===== src/rtl/addsub_seq_32_if.sv =====
// Bundle of the handshake and data signals for addsub_seq_32.
// ADDSUB_SEQ_CMP_FLAGS_EN adds the isNotEqual / isLessThan comparison flags.
interface addsub_seq_32_if #(
   parameter int WIDTH = 32
);
   logic             in_valid;
   logic             in_ready;
   logic [WIDTH-1:0] data_operandA;
   logic [WIDTH-1:0] data_operandB;
   logic             sub;
   logic             out_valid;
   logic             out_ready;
   logic [WIDTH-1:0] data_result;
   logic             cout;
   logic             overflow;
`ifdef ADDSUB_SEQ_CMP_FLAGS_EN
   logic             isNotEqual;
   logic             isLessThan;

   modport master (
      output in_valid, data_operandA, data_operandB, sub, out_ready,
      input  in_ready, out_valid, data_result, cout, overflow, isNotEqual, isLessThan
   );
   modport slave (
      input  in_valid, data_operandA, data_operandB, sub, out_ready,
      output in_ready, out_valid, data_result, cout, overflow, isNotEqual, isLessThan
   );
`else
   modport master (
      output in_valid, data_operandA, data_operandB, sub, out_ready,
      input  in_ready, out_valid, data_result, cout, overflow
   );
   modport slave (
      input  in_valid, data_operandA, data_operandB, sub, out_ready,
      output in_ready, out_valid, data_result, cout, overflow
   );
`endif
endinterface


===== src/rtl/addsub_seq_32.sv =====
// Multi-cycle add/subtract unit: one byte per clock through an 8-bit
// ripple-carry slice, LSB first, carry chained in a register.
// Optional feature macro: ADDSUB_SEQ_CMP_FLAGS_EN (adds isNotEqual / isLessThan).

// 8-bit ripple-carry slice with carry out and signed overflow
module rca_8_overflow (
   input  logic [7:0] a,
   input  logic [7:0] b,
   input  logic       cin,
   output logic [7:0] sum,
   output logic       cout,
   output logic       of
);
   logic [7:0] low_s;
   logic [8:0] full_s;

   // carry into bit 7 comes from the low 7 bits; overflow is that xor carry out
   always_comb begin
      low_s  = {1'b0, a[6:0]} + {1'b0, b[6:0]} + {7'd0, cin};
      full_s = {1'b0, a} + {1'b0, b} + {8'd0, cin};
      sum    = full_s[7:0];
      cout   = full_s[8];
      of     = low_s[7] ^ full_s[8];
   end
endmodule

module addsub_seq_32 #(
   parameter int WIDTH = 32
) (
   input  logic           clock,
   input  logic           reset_n,
   addsub_seq_32_if.slave bus
);
   localparam int CHUNKS = WIDTH / 8;
   localparam int IDX_W  = (CHUNKS > 1) ? $clog2(CHUNKS) : 1;

   typedef enum logic [1:0] {
      IDLE = 2'd0,
      RUN  = 2'd1,
      DONE = 2'd2
   } state_t;

   state_t             state_r;
   state_t             state_next_s;
   logic [IDX_W-1:0]   idx_r;
   logic [WIDTH-1:0]   a_r;
   logic [WIDTH-1:0]   b_r;
   logic               carry_r;
   logic [WIDTH-1:0]   result_r;
   logic               cout_r;
   logic               overflow_r;
   logic               in_ready_s;
   logic               out_valid_s;
   logic               last_s;
   logic [7:0]         slice_sum_s;
   logic               slice_cout_s;
   logic               slice_of_s;
   logic [WIDTH-1:0]   next_result_s;
`ifdef ADDSUB_SEQ_CMP_FLAGS_EN
   logic               sub_r;
   logic               is_not_equal_r;
   logic               is_less_than_r;
`endif

   assign last_s = (idx_r == IDX_W'(CHUNKS - 1));

   rca_8_overflow u_slice (
      .a    (a_r[{idx_r, 3'b000} +: 8]),
      .b    (b_r[{idx_r, 3'b000} +: 8]),
      .cin  (carry_r),
      .sum  (slice_sum_s),
      .cout (slice_cout_s),
      .of   (slice_of_s)
   );

   // result as it will look once the current byte is written back
   always_comb begin
      next_result_s = result_r;
      next_result_s[{idx_r, 3'b000} +: 8] = slice_sum_s;
   end

   // state register
   always_ff @(posedge clock or negedge reset_n) begin
      if (!reset_n) begin
         state_r <= IDLE;
      end else begin
         state_r <= state_next_s;
      end
   end

   // next-state decode: accept in IDLE, step bytes in RUN, hold DONE until consumed
   always_comb begin
      state_next_s = state_r;
      case (state_r)
         IDLE: begin
            if (bus.in_valid) begin
               state_next_s = RUN;
            end else begin
               state_next_s = IDLE;
            end
         end
         RUN: begin
            if (last_s) begin
               state_next_s = DONE;
            end else begin
               state_next_s = RUN;
            end
         end
         DONE: begin
            if (bus.out_ready) begin
               state_next_s = IDLE;
            end else begin
               state_next_s = DONE;
            end
         end
         default: state_next_s = IDLE;
      endcase
   end

   // handshake outputs decoded from the state register
   always_comb begin
      in_ready_s  = 1'b0;
      out_valid_s = 1'b0;
      case (state_r)
         IDLE: in_ready_s  = 1'b1;
         DONE: out_valid_s = 1'b1;
         default: begin
            in_ready_s  = 1'b0;
            out_valid_s = 1'b0;
         end
      endcase
   end

   // operand capture on accept, byte-serial compute while running
   always_ff @(posedge clock or negedge reset_n) begin
      if (!reset_n) begin
         idx_r          <= '0;
         a_r            <= '0;
         b_r            <= '0;
         carry_r        <= 1'b0;
         result_r       <= '0;
         cout_r         <= 1'b0;
         overflow_r     <= 1'b0;
`ifdef ADDSUB_SEQ_CMP_FLAGS_EN
         sub_r          <= 1'b0;
         is_not_equal_r <= 1'b0;
         is_less_than_r <= 1'b0;
`endif
      end else begin
         case (state_r)
            IDLE: begin
               if (bus.in_valid) begin
                  // subtraction is A + ~B + 1: invert B here, the +1 rides in as carry
                  a_r     <= bus.data_operandA;
                  b_r     <= bus.data_operandB ^ {WIDTH{bus.sub}};
                  carry_r <= bus.sub;
                  idx_r   <= '0;
`ifdef ADDSUB_SEQ_CMP_FLAGS_EN
                  sub_r   <= bus.sub;
`endif
               end
            end
            RUN: begin
               result_r <= next_result_s;
               carry_r  <= slice_cout_s;
               idx_r    <= idx_r + IDX_W'(1);
               if (last_s) begin
                  cout_r     <= slice_cout_s;
                  overflow_r <= slice_of_s;
`ifdef ADDSUB_SEQ_CMP_FLAGS_EN
                  is_not_equal_r <= sub_r & (|next_result_s);
                  is_less_than_r <= sub_r & (next_result_s[WIDTH-1] ^ slice_of_s);
`endif
               end
            end
            default: begin
               idx_r <= idx_r;
            end
         endcase
      end
   end

   assign bus.in_ready    = in_ready_s;
   assign bus.out_valid   = out_valid_s;
   assign bus.data_result = result_r;
   assign bus.cout        = cout_r;
   assign bus.overflow    = overflow_r;
`ifdef ADDSUB_SEQ_CMP_FLAGS_EN
   assign bus.isNotEqual  = is_not_equal_r;
   assign bus.isLessThan  = is_less_than_r;
`endif
endmodule


===== src/flat_wrapper.sv =====
// flat-port wrapper written by rule: the top's interface ports become plain ports
module addsub_seq_32_flat 
#(
   parameter int WIDTH = 32
)
  (clock, reset_n, bus_in_valid, bus_data_operandA, bus_data_operandB, bus_sub, bus_out_ready, bus_in_ready, bus_out_valid, bus_data_result, bus_cout, bus_overflow);
  addsub_seq_32_if #(.WIDTH(WIDTH)) bus_i ();
  input  logic clock;
  input  logic reset_n;
  input wire logic [$bits(bus_i.in_valid)-1:0] bus_in_valid;
  input wire logic [$bits(bus_i.data_operandA)-1:0] bus_data_operandA;
  input wire logic [$bits(bus_i.data_operandB)-1:0] bus_data_operandB;
  input wire logic [$bits(bus_i.sub)-1:0] bus_sub;
  input wire logic [$bits(bus_i.out_ready)-1:0] bus_out_ready;
  output wire logic [$bits(bus_i.in_ready)-1:0] bus_in_ready;
  output wire logic [$bits(bus_i.out_valid)-1:0] bus_out_valid;
  output wire logic [$bits(bus_i.data_result)-1:0] bus_data_result;
  output wire logic [$bits(bus_i.cout)-1:0] bus_cout;
  output wire logic [$bits(bus_i.overflow)-1:0] bus_overflow;
  assign bus_i.in_valid = bus_in_valid;
  assign bus_i.data_operandA = bus_data_operandA;
  assign bus_i.data_operandB = bus_data_operandB;
  assign bus_i.sub = bus_sub;
  assign bus_i.out_ready = bus_out_ready;
  assign bus_in_ready = bus_i.in_ready;
  assign bus_out_valid = bus_i.out_valid;
  assign bus_data_result = bus_i.data_result;
  assign bus_cout = bus_i.cout;
  assign bus_overflow = bus_i.overflow;
  addsub_seq_32 #(.WIDTH(WIDTH)) u_core (.clock(clock), .reset_n(reset_n), .bus(bus_i));
endmodule

===== config.mk =====
export PLATFORM = ihp-sg13g2
export DESIGN_NAME = addsub_seq_32_flat
export DESIGN_NICKNAME = d
export VERILOG_FILES = /design/src/rtl/addsub_seq_32_if.sv /design/src/rtl/addsub_seq_32.sv /design/src/flat_wrapper.sv
export SDC_FILE = /design/constraint.sdc
export NUM_CORES = 1
export LEC_CHECK = 0
export BUFFER_PORTS_ARGS = -buffer_cell sg13g2_buf_2
export CAP_MARGIN = 25
export CORE_AREA = 22 22 113 205
export DETAILED_ROUTE_END_ITERATION = 6
export DIE_AREA = 0 0 135 227
export PLACE_DENSITY = 0.93
export SLEW_MARGIN = 5
export SYNTH_ARGS = -nofsm -noshare
export SYNTH_HDL_FRONTEND = slang
export SYNTH_SLANG_ARGS = --single-unit

===== constraint.sdc =====
create_clock -name clock -period 2.55 [get_ports clock]
set_input_delay 0.3825 -clock clock [delete_from_list [all_inputs] [get_ports clock]]
set_output_delay 0.3825 -clock clock [all_outputs]
set_load 0.02 [all_outputs]

==> results.tsv, run 1 <==
metric	value	unit
top_reg_cell synth	dfrbpq_1	
Filler Cell Count	739	
final setup vio count	0	
Reg area	0.00505	sq mm
setup TNS	0	ns
most frequent cells in the layout	106 x buf_2, 103 x dfrbpq_1, 60 x mux2_1	
I/O pins	105	
Post-Syn Instances	423	
Setup CP Type	flip-flop to flip-flop	
multi-input combinational cell area	0.00381	sq mm
unrepaired setup endpoints after global routing	false	
Min-Delay Path Class	input pin to flip-flop	
syn_nets	492	
GPL Wtd Cong	0.563	
synthesized flop and latch total	103	
hold path depth	2	
MaxCap Viol Count	0	
# diodes	0	
DR iter-0 viols	289	
Post-Syn Area	0.00923	sq mm
Startpoint Class	flip-flop	
Synth Warn #	1	
Synth cell types	31	
CTS tree	done	
pin count of the biggest net entering global routing	17	
max-slew violations	0	
Req. time, crit path	2.73	ns
R2R cell count	9	
Setup crit end kind	flip-flop	
Port Buffers	104	
register area share after synthesis	54.7	%
Pre-antenna DRT Iters	4	
Clk Latency, worst-skew pair	0.30	ns
worst-case clock buffer depth	2	
Starting Density	56.1	%
Fmax	458	MHz
share of post-route cells with drive strength above 1	22.0	%
initial antenna violation count	0	
CTS Buf Count	17	
Clock Root Buffer	buf_8	
outcome	complete, but fails checks	
max-fanout violation count	1	
Die Ht	227	microns
Area Overhead vs Synth	19.1	%
failing checks	fanout limit	
Tmin final	2.18	ns
total grt overflow	0	
Data arrival, critical path	2.36	ns
core area	0.0165	sq mm
most common cell after layout, fill and taps aside	buf_2	
layout net count	635	
Yosys top cell area share	54.7	%
vias	3724	
Die Span X	135	microns
post-CTS setup buffer count	0	
TAP cells	0	
Die ar.	0.0306	sq mm
vias in the first global route	3745	
post-CTS sizing	0	
DP HPWL	14900	microns
Final Skew	0.00898	ns
TritonCTS Sinks	103	
global-route wire length before repair	27600	microns
ranking of synthesized cells by area	dfrbpq_1 55%, mux2_1 12%, xnor2_1 6.8%, mux4_1 6.6%, o21ai_1 4.2%	
Final Hold Fails	0	
DRC errors left	0	
cts hold-fix bufs	0	
area leader, netlist	dfrbpq_1	
Mean Syn Cell Area	21.8	sq um
Slew @ Worst Pin	0.393	ns
worst-path fanout max	8	
# rows	48	
Via density	6.50	
period utilisation layout	85.6	%
final antenna-violating net count	0	
slew margin rel.	84.3	%
routed wire length	18500	microns
Avg WL per Cell	32.3	microns
Worst-path clk slew	0.03	ns
GR Util All Layers	8.48	%
# H-tree levels	4	
==> cell families (layout without fill, tap and decap cells) <==
| logic type | after synthesis | count (layout) | share of synthesized area [%] |
|---|---|---|---|
| XOR/XNOR | 48 | 48 | 7.55 |
| AND/OR/NAND/NOR | 102 | 102 | 9.18 |
| flip-flops | 103 | 103 | 54.7 |
| multiplexers | 77 | 77 | 18.6 |
| AO/OA/AOI/OAI | 58 | 58 | 5.98 |
| buffers and inverters | 35 | 185 | 3.99 |
==> synth_stat cells (3+ instances only) <==
master	n
a21oi_1	7
a22oi_1	5
buf_1	22
dfrbpq_1	103
inv_1	6
mux2_1	60
mux4_1	16
nand2_1	46
nand2b_1	3
nand3_1	8
nand4_1	6
nor2_1	17
nor2b_1	4
nor3_1	5
o21ai_1	43
or2_1	5
xnor2_1	43
xor2_1	5
==> worst max-delay path, stage by stage, from the launching register on <==
cell	delay, ns
dfrbpq_1	0.41
buf_2	0.28
buf_1	0.16
mux4_1	0.30
nand2_1	0.11
nand3b_1	0.12
a21oi_1	0.13
or2_1	0.21
xor2_1	0.22
mux2_1	0.13
==> path summary, 6_finish.rpt <==
kind	startpoint	end	slack [ns]
max	u_core.idx_r[0]$_DFFE_PN0P_	u_core.bus.data_result[5]$_DFFE_PN0P_	0.37
min	bus_data_operandA[5]	u_core.a_r[5]$_DFFE_PN0P_	0.28
max reg2reg	u_core.idx_r[0]$_DFFE_PN0P_	u_core.bus.data_result[5]$_DFFE_PN0P_	0.37
min reg2reg	u_core.bus.overflow$_DFFE_PN0P_	u_core.bus.overflow$_DFFE_PN0P_	0.29
max in group asynchronous	reset_n	u_core.b_r[26]$_DFFE_PN0P_	1.48
min in group asynchronous	reset_n	u_core.a_r[23]$_DFFE_PN0P_	0.33
==> final cells by class <==
cell class / count / share of cell area [%]
timing repair buffer: 153 / 11.9
inverter: 6 / 0.297
clock inverter: 9 / 0.446
clock buffer: 17 / 6.82
sequential: 103 / 45.9
multi-input combinational: 285 / 34.7
==> stage by stage <==
stage	hold WS [ns]	setup slack, ns	instance area (sq um)	instances	utilization [%]
3_3_place_gp	0.272	0.554	10200	547	61.9
4_1_cts	0.261	0.397	11000	573	66.8
2_1_floorplan	0.262	1.02	9230	423	-
3_5_place_dp	0.282	0.440	10200	547	61.9
5_1_grt	0.255	0.241	11000	573	66.8
6_report	0.279	0.368	11000	573	66.8
==> layer usage <==
layer	vias up	global-route usage [%]	wire length, microns
Metal5	-	0	0
Metal3	149	12.1	7750
Metal4	0	0.673	1100
Metal1	1882	-	-
Metal2	1693	22.4	9630
==> state kept, by name, summed over array words and instances, names as in the netlist <==
name	cells
u_core.a_r	32
u_core.b_r	32
u_core.bus.data_result	32
u_core.idx_r	2
u_core.state_r	2
u_core.bus.cout	1
u_core.bus.overflow	1
u_core.carry_r	1
Power of run 1 is not shown: default switching activity piles up to over one toggle a cycle in this logic, so the estimate is an artifact.
==> run 2: changes to the inputs <==
--- a/config.mk
+++ b/config.mk
@@ -11,6 +11,7 @@
 export DETAILED_ROUTE_END_ITERATION = 6
 export DIE_AREA = 0 0 135 227
 export PLACE_DENSITY = 0.93
+export SETUP_SLACK_MARGIN = 0.5
 export SLEW_MARGIN = 5
 export SYNTH_ARGS = -nofsm -noshare
 export SYNTH_HDL_FRONTEND = slang
==> results.tsv, run 2 (same netlist as run 1, synthesis figures left out) <==
metric	value	unit	change
layout net count	636		was 635
final setup vio count	0		unchanged
Via density	6.48		was 6.50
TritonCTS Sinks	103		unchanged
Tmin final	1.91	ns	was 2.18 ns
# H-tree levels	4		unchanged
outcome	complete, but fails checks		unchanged
pin count of the biggest net entering global routing	17		unchanged
Fmax	524	MHz	was 458 MHz
CP max stage delay	0.30	ns	was 0.41 ns
unrepaired setup endpoints after global routing	false		unchanged
Worst-path clk slew	0.03	ns	about the same
Die Ht	227	microns	unchanged
Startpoint Class	flip-flop		unchanged
max-slew violations	0		unchanged
slew margin rel.	85.2	%	was 84.3%
Max stage delay cell, worst path	dfrbpq_2		was dfrbpq_1
setup TNS	0	ns	unchanged
worst-path fanout max	8		unchanged
# rows	48		unchanged
GPL Wtd Cong	0.563		unchanged
Metal3 routed WL	7760	microns	was 7750 microns
DP HPWL	14900	microns	unchanged
vias	3719		was 3,724
Slew @ Worst Pin	0.371	ns	was 0.393 ns
Final Skew	0.00860	ns	was 0.00898 ns
Min-Delay Path Class	input pin to flip-flop		unchanged
period utilisation layout	74.8	%	was 85.6%
I/O pins	105		unchanged
Setup crit end kind	flip-flop		unchanged
failing checks	fanout limit		unchanged
TAP cells	0		unchanged
Setup CP Type	flip-flop to flip-flop		unchanged
Starting Density	56.1	%	unchanged
# diodes	0		unchanged
final antenna-violating net count	0		unchanged
DR top layer	Metal4		unchanged
CP Cell Sequence	buf_4 > buf_1 > mux4_1 > nand2_1 > nand3b_1 > a21oi_1 > or2_2 > xor2_1 > mux2_1		was buf_2 > buf_1 > mux4_1 > nand2_1 > nand3b_1 > a21oi_1 > or2_1 > xor2_1 > mux2_1
Metal4 routed WL	1160	microns	was 1100 microns
GR Util All Layers	8.49	%	was 8.48%
Final Hold Fails	0		unchanged
MaxCap Viol Count	0		unchanged
most frequent cells in the layout	107 x buf_2, 102 x dfrbpq_1, 60 x mux2_1		was 106 x buf_2, 103 x dfrbpq_1, 60 x mux2_1
initial antenna violation count	0		unchanged
Die ar.	0.0306	sq mm	unchanged
Port Buffers	104		unchanged
max-fanout violation count	1		unchanged
cts hold-fix bufs	0		unchanged
total grt overflow	0		unchanged
worst-case clock buffer depth	2		unchanged
Clk Latency, worst-skew pair	0.30	ns	about the same
vias in the first global route	3747		was 3,745
most common cell after layout, fill and taps aside	buf_2		unchanged
share of post-route cells with drive strength above 1	22.6	%	was 22.0%
Req. time, crit path	2.73	ns	about the same
DR iter-0 viols	288		was 289
wl on Metal2	9620	microns	was 9630 microns
Die Span X	135	microns	unchanged
routed wire length	18500	microns	about the same
Clock Root Buffer	buf_8		unchanged
Area Overhead vs Synth	19.3	%	was 19.1%
Data arrival, critical path	2.09	ns	was 2.36 ns
DRC errors left	0		unchanged
CTS tree	done		unchanged
global-route wire length before repair	27600	microns	about the same
Pre-antenna DRT Iters	4		unchanged
core area	0.0165	sq mm	unchanged
CTS Buf Count	17		unchanged
Avg WL per Cell	32.3	microns	about the same
## run 2: cell count changes in the layout (fill, tap and decap cells not counted)
cell      delta
buf_1        -1
buf_2        +1
buf_4        +1
dfrbpq_1     -1
dfrbpq_2     +1
or2_1        -1
or2_2        +1
## run 2: cell type report
type	count	area [sq um]
Sequential cell	103	5050
Clock buffer	17	749
Timing Repair Buffer	154	1320
Multi-Input combinational cell	285	3820
Inverter	6	32.7
Fill cell	738	5450
Clock inverter	9	49.0
## run 2: final timing paths
check | startpoint | end | slack, ns | cells past startpoint
max | u_core.idx_r[0]$_DFFE_PN0P_ | u_core.bus.data_result[5]$_DFFE_PN0P_ | 0.64 | 9
min | bus_data_operandA[8] | u_core.a_r[8]$_DFFE_PN0P_ | 0.28 | 2
max reg2reg | u_core.idx_r[0]$_DFFE_PN0P_ | u_core.bus.data_result[5]$_DFFE_PN0P_ | 0.64 | 9
min reg2reg | u_core.bus.overflow$_DFFE_PN0P_ | u_core.bus.overflow$_DFFE_PN0P_ | 0.29 | 2
max in group asynchronous | reset_n | u_core.b_r[30]$_DFFE_PN0P_ | 1.48 | 4
min in group asynchronous | reset_n | u_core.a_r[23]$_DFFE_PN0P_ | 0.33 | 1
## run 2: through the flow
stage	utilization, %	worst slack, ns	cells	area, sq um	hold slack (ns)
4_1_cts	66.8	0.553	573	11000	0.261
3_3_place_gp	61.9	0.554	547	10200	0.272
6_report	66.9	0.642	574	11000	0.278
5_1_grt	66.9	0.531	574	11000	0.255
3_5_place_dp	61.9	0.440	547	10200	0.282
2_1_floorplan	-	1.02	423	9230	0.262
## run 2: per-layer routing
layer | up-vias | GRT usage, %
Metal5 | - | 0
Metal4 | 0 | 0.673
Metal3 | 163 | 12.1
Metal2 | 1673 | 22.4
Metal1 | 1883 | -
## run 2: critical path, delay by kind of cell, from the launching register on
kind	cells	cell delay, ns
mux	2	0.42
simple gates	3	0.39
buf+inv	2	0.35
xor+xnor	1	0.19
flops	1	0.30
compound gates	1	0.13
## run 2: repair_timing
action | CTS | global route
setup endpoints to repair | 9 | 10
pin swaps | 0 | 2
gates cloned | 0 | 0
setup buffers | 0 | 1
gates resized for setup | 1 | 3
Power of run 2 is left out for the same reason.
==> run 3: changes to the inputs <==
--- a/config.mk
+++ b/config.mk
@@ -7,10 +7,10 @@
 export LEC_CHECK = 0
 export BUFFER_PORTS_ARGS = -buffer_cell sg13g2_buf_2
 export CAP_MARGIN = 25
-export CORE_AREA = 22 22 113 205
+export CORE_AREA = 22 22 120 219
 export DETAILED_ROUTE_END_ITERATION = 6
-export DIE_AREA = 0 0 135 227
-export PLACE_DENSITY = 0.93
+export DIE_AREA = 0 0 142 241
+export PLACE_DENSITY = 0.86
 export SETUP_SLACK_MARGIN = 0.5
 export SLEW_MARGIN = 5
 export SYNTH_ARGS = -nofsm -noshare
==> constraint.sdc (replaced) <==
create_clock -name clock -period 1.5 [get_ports clock]
set_input_delay 0.225 -clock clock [delete_from_list [all_inputs] [get_ports clock]]
set_output_delay 0.225 -clock clock [all_outputs]
set_load 0.02 [all_outputs]
==> results.tsv, run 3 (same netlist as run 1, synthesis figures left out) <==
metric	value	unit	change
share of post-route cells with drive strength above 1	31.5	%	was 22.6%
max-fanout violation count	1		unchanged
unrepaired setup endpoints after global routing	true		was false
R2R cell count	9		unchanged
Max stage delay cell, worst path	mux4_1		was dfrbpq_2
final antenna-violating net count	0		unchanged
Avg WL per Cell	32.3	microns	about the same
Pre-antenna DRT Iters	4		unchanged
vias	4183		was 3,719
global-route wire length before repair	28300	microns	was 27,600 microns
Starting Density	48.9	%	was 56.1%
R2R Path End	u_core.bus.data_result[29]$_DFFE_PN0P_		was u_core.bus.data_result[5]$_DFFE_PN0P_
slew margin rel.	89.5	%	was 85.2%
Final Hold Fails	0		unchanged
setup TNS	-2.73	ns	was 0 ns
TAP cells	0		unchanged
DRC errors left	0		unchanged
Via density	6.43		was 6.48
pin count of the biggest net entering global routing	17		unchanged
Req. time, crit path	1.67	ns	was 2.73 ns
Clock Root Buffer	buf_8		unchanged
# rows	51		was 48
most common cell after layout, fill and taps aside	buf_2		unchanged
worst-path fanout max	8		unchanged
MaxCap Viol Count	0		unchanged
Die Ht	241	microns	was 227 microns
GR Util All Layers	7.71	%	was 8.49%
vias in the first global route	3983		was 3,747
setup slack after layout	-0.190	ns	was 0.642 ns
layout net count	707		was 636
Tmin final	1.69	ns	was 1.91 ns
final setup vio count	24		was 0
setup slack, reg-to-reg	-0.19	ns	was 0.64 ns
Die ar.	0.0342	sq mm	was 0.0306 sq mm
max-slew violations	0		unchanged
Port Buffers	104		unchanged
GPL Wtd Cong	0.543		was 0.563
Slew @ Worst Pin	0.263	ns	was 0.371 ns
outcome	complete, but fails checks		unchanged
Hold Crit Start	bus_data_operandA[27]		was bus_data_operandA[8]
Clk Latency, worst-skew pair	0.31	ns	was 0.30 ns
Fmax	592	MHz	was 524 MHz
cts hold-fix bufs	0		unchanged
routed wire length	21000	microns	was 18,500 microns
worst-case clock buffer depth	2		unchanged
CTS Buf Count	17		unchanged
failing checks	fanout limit, setup timing		was fanout limit
TritonCTS Sinks	103		unchanged
Worst-path clk slew	0.03	ns	about the same
# H-tree levels	4		unchanged
# diodes	0		unchanged
Startpoint Class	flip-flop		unchanged
Hold EP	u_core.a_r[27]$_DFFE_PN0P_		was u_core.a_r[8]$_DFFE_PN0P_
CP Cell Sequence	buf_16 > mux4_1 > buf_1 > a22oi_1 > nand3b_1 > a21oi_2 > or2_1 > xor2_1 > mux2_1		was buf_4 > buf_1 > mux4_1 > nand2_1 > nand3b_1 > a21oi_1 > or2_2 > xor2_1 > mux2_1
core area	0.0189	sq mm	was 0.0165 sq mm
Setup CP Type	flip-flop to flip-flop		unchanged
Setup crit end kind	flip-flop		unchanged
DP HPWL	15300	microns	was 14,900 microns
DR iter-0 viols	315		was 288
period utilisation layout	113	%	was 74.8%
CTS tree	done		unchanged
Data arrival, critical path	1.86	ns	was 2.09 ns
I/O pins	105		unchanged
Min-Delay Path Class	input pin to flip-flop		unchanged
Final Skew	0.0135	ns	was 0.00860 ns
CP startpoint	u_core.idx_r[0]$_DFFE_PN0P_		unchanged
Area Overhead vs Synth	32.1	%	was 19.3%
initial antenna violation count	0		unchanged
hold path depth	2		unchanged
Die Span X	142	microns	was 135 microns
reg-to-reg startpoint	u_core.idx_r[0]$_DFFE_PN0P_		unchanged
CP max stage delay	0.26	ns	was 0.30 ns
most frequent cells in the layout	126 x buf_2, 99 x dfrbpq_1, 76 x buf_1		was 107 x buf_2, 102 x dfrbpq_1, 60 x mux2_1
total grt overflow	0		unchanged
[run 3: cell count changes in the layout (fill, tap and decap cells not counted), sizes merged]
| cell | previous run | this run |
|---|---|---|
| buf | 171 | 248 |
[run 3: cell type report]
| class | instances | area, sq um |
|---|---|---|
| fill | 812 | 6690 |
| sequential | 103 | 5050 |
| multi-input combinational | 285 | 3930 |
| timing repair buffer | 225 | 2330 |
| clock buffer | 23 | 793 |
| clock inverter | 9 | 49.0 |
| inverter | 6 | 38.1 |
[run 3: timing repair]
action	4_1_cts	5_1_grt
pin swaps	19	20
setup buffers	16	18
setup endpoints to repair	84	86
gates resized for setup	46	49
[run 3: how the worst max path moves through the flow]
stage | endpoint | slack [ns]
finish | u_core.bus.data_result[29]$_DFFE_PN0P_ | -0.19
global placement | u_core.bus.data_result[31]$_DFFE_PN0P_ | -0.07
floorplan | u_core.bus.overflow$_DFFE_PN0P_ | 0.01
detailed placement | u_core.bus.data_result[23]$_DFFE_PN0P_ | -0.14
global route | u_core.bus.data_result[31]$_DFFE_PN0P_ | -0.28
CTS | u_core.bus.data_result[23]$_DFFE_PN0P_ | -0.06
[run 3: stage by stage]
step,hold WS (ns),setup WS [ns],util (%),cell area [sq um],std cells
finish,0.114,-0.190,64.6,12200,651
floorplan,0.262,0.00979,-,9240,423
CTS,0.0987,-0.0582,62.4,11800,633
detailed placement,0.275,-0.136,56.0,10600,585
global route,0.0864,-0.279,64.6,12200,651
global placement,0.271,-0.0728,55.9,10600,583
[run 3: per-layer routing]
| metal | global-route usage, % | routed length (microns) | up-vias |
|---|---|---|---|
| Metal5 | 0 | 0 | - |
| Metal2 | 21.7 | 11800 | 1957 |
| Metal3 | 10.2 | 7820 | 200 |
| Metal1 | - | - | 2026 |
| Metal4 | 0.284 | 1370 | 0 |
[run 3: worst max-delay path: cells and delay by family, from the launching register on]
| kind | cells | cell delay (ns) |
|---|---|---|
| buffers and inverters | 2 | 0.20 |
| DFF | 1 | 0.24 |
| muxes | 2 | 0.41 |
| xor gates and xnor gates | 1 | 0.20 |
| AOI/OAI and AO/OA | 2 | 0.22 |
| and+or+nand+nor | 2 | 0.27 |
Power of run 3 is left out for the same reason.
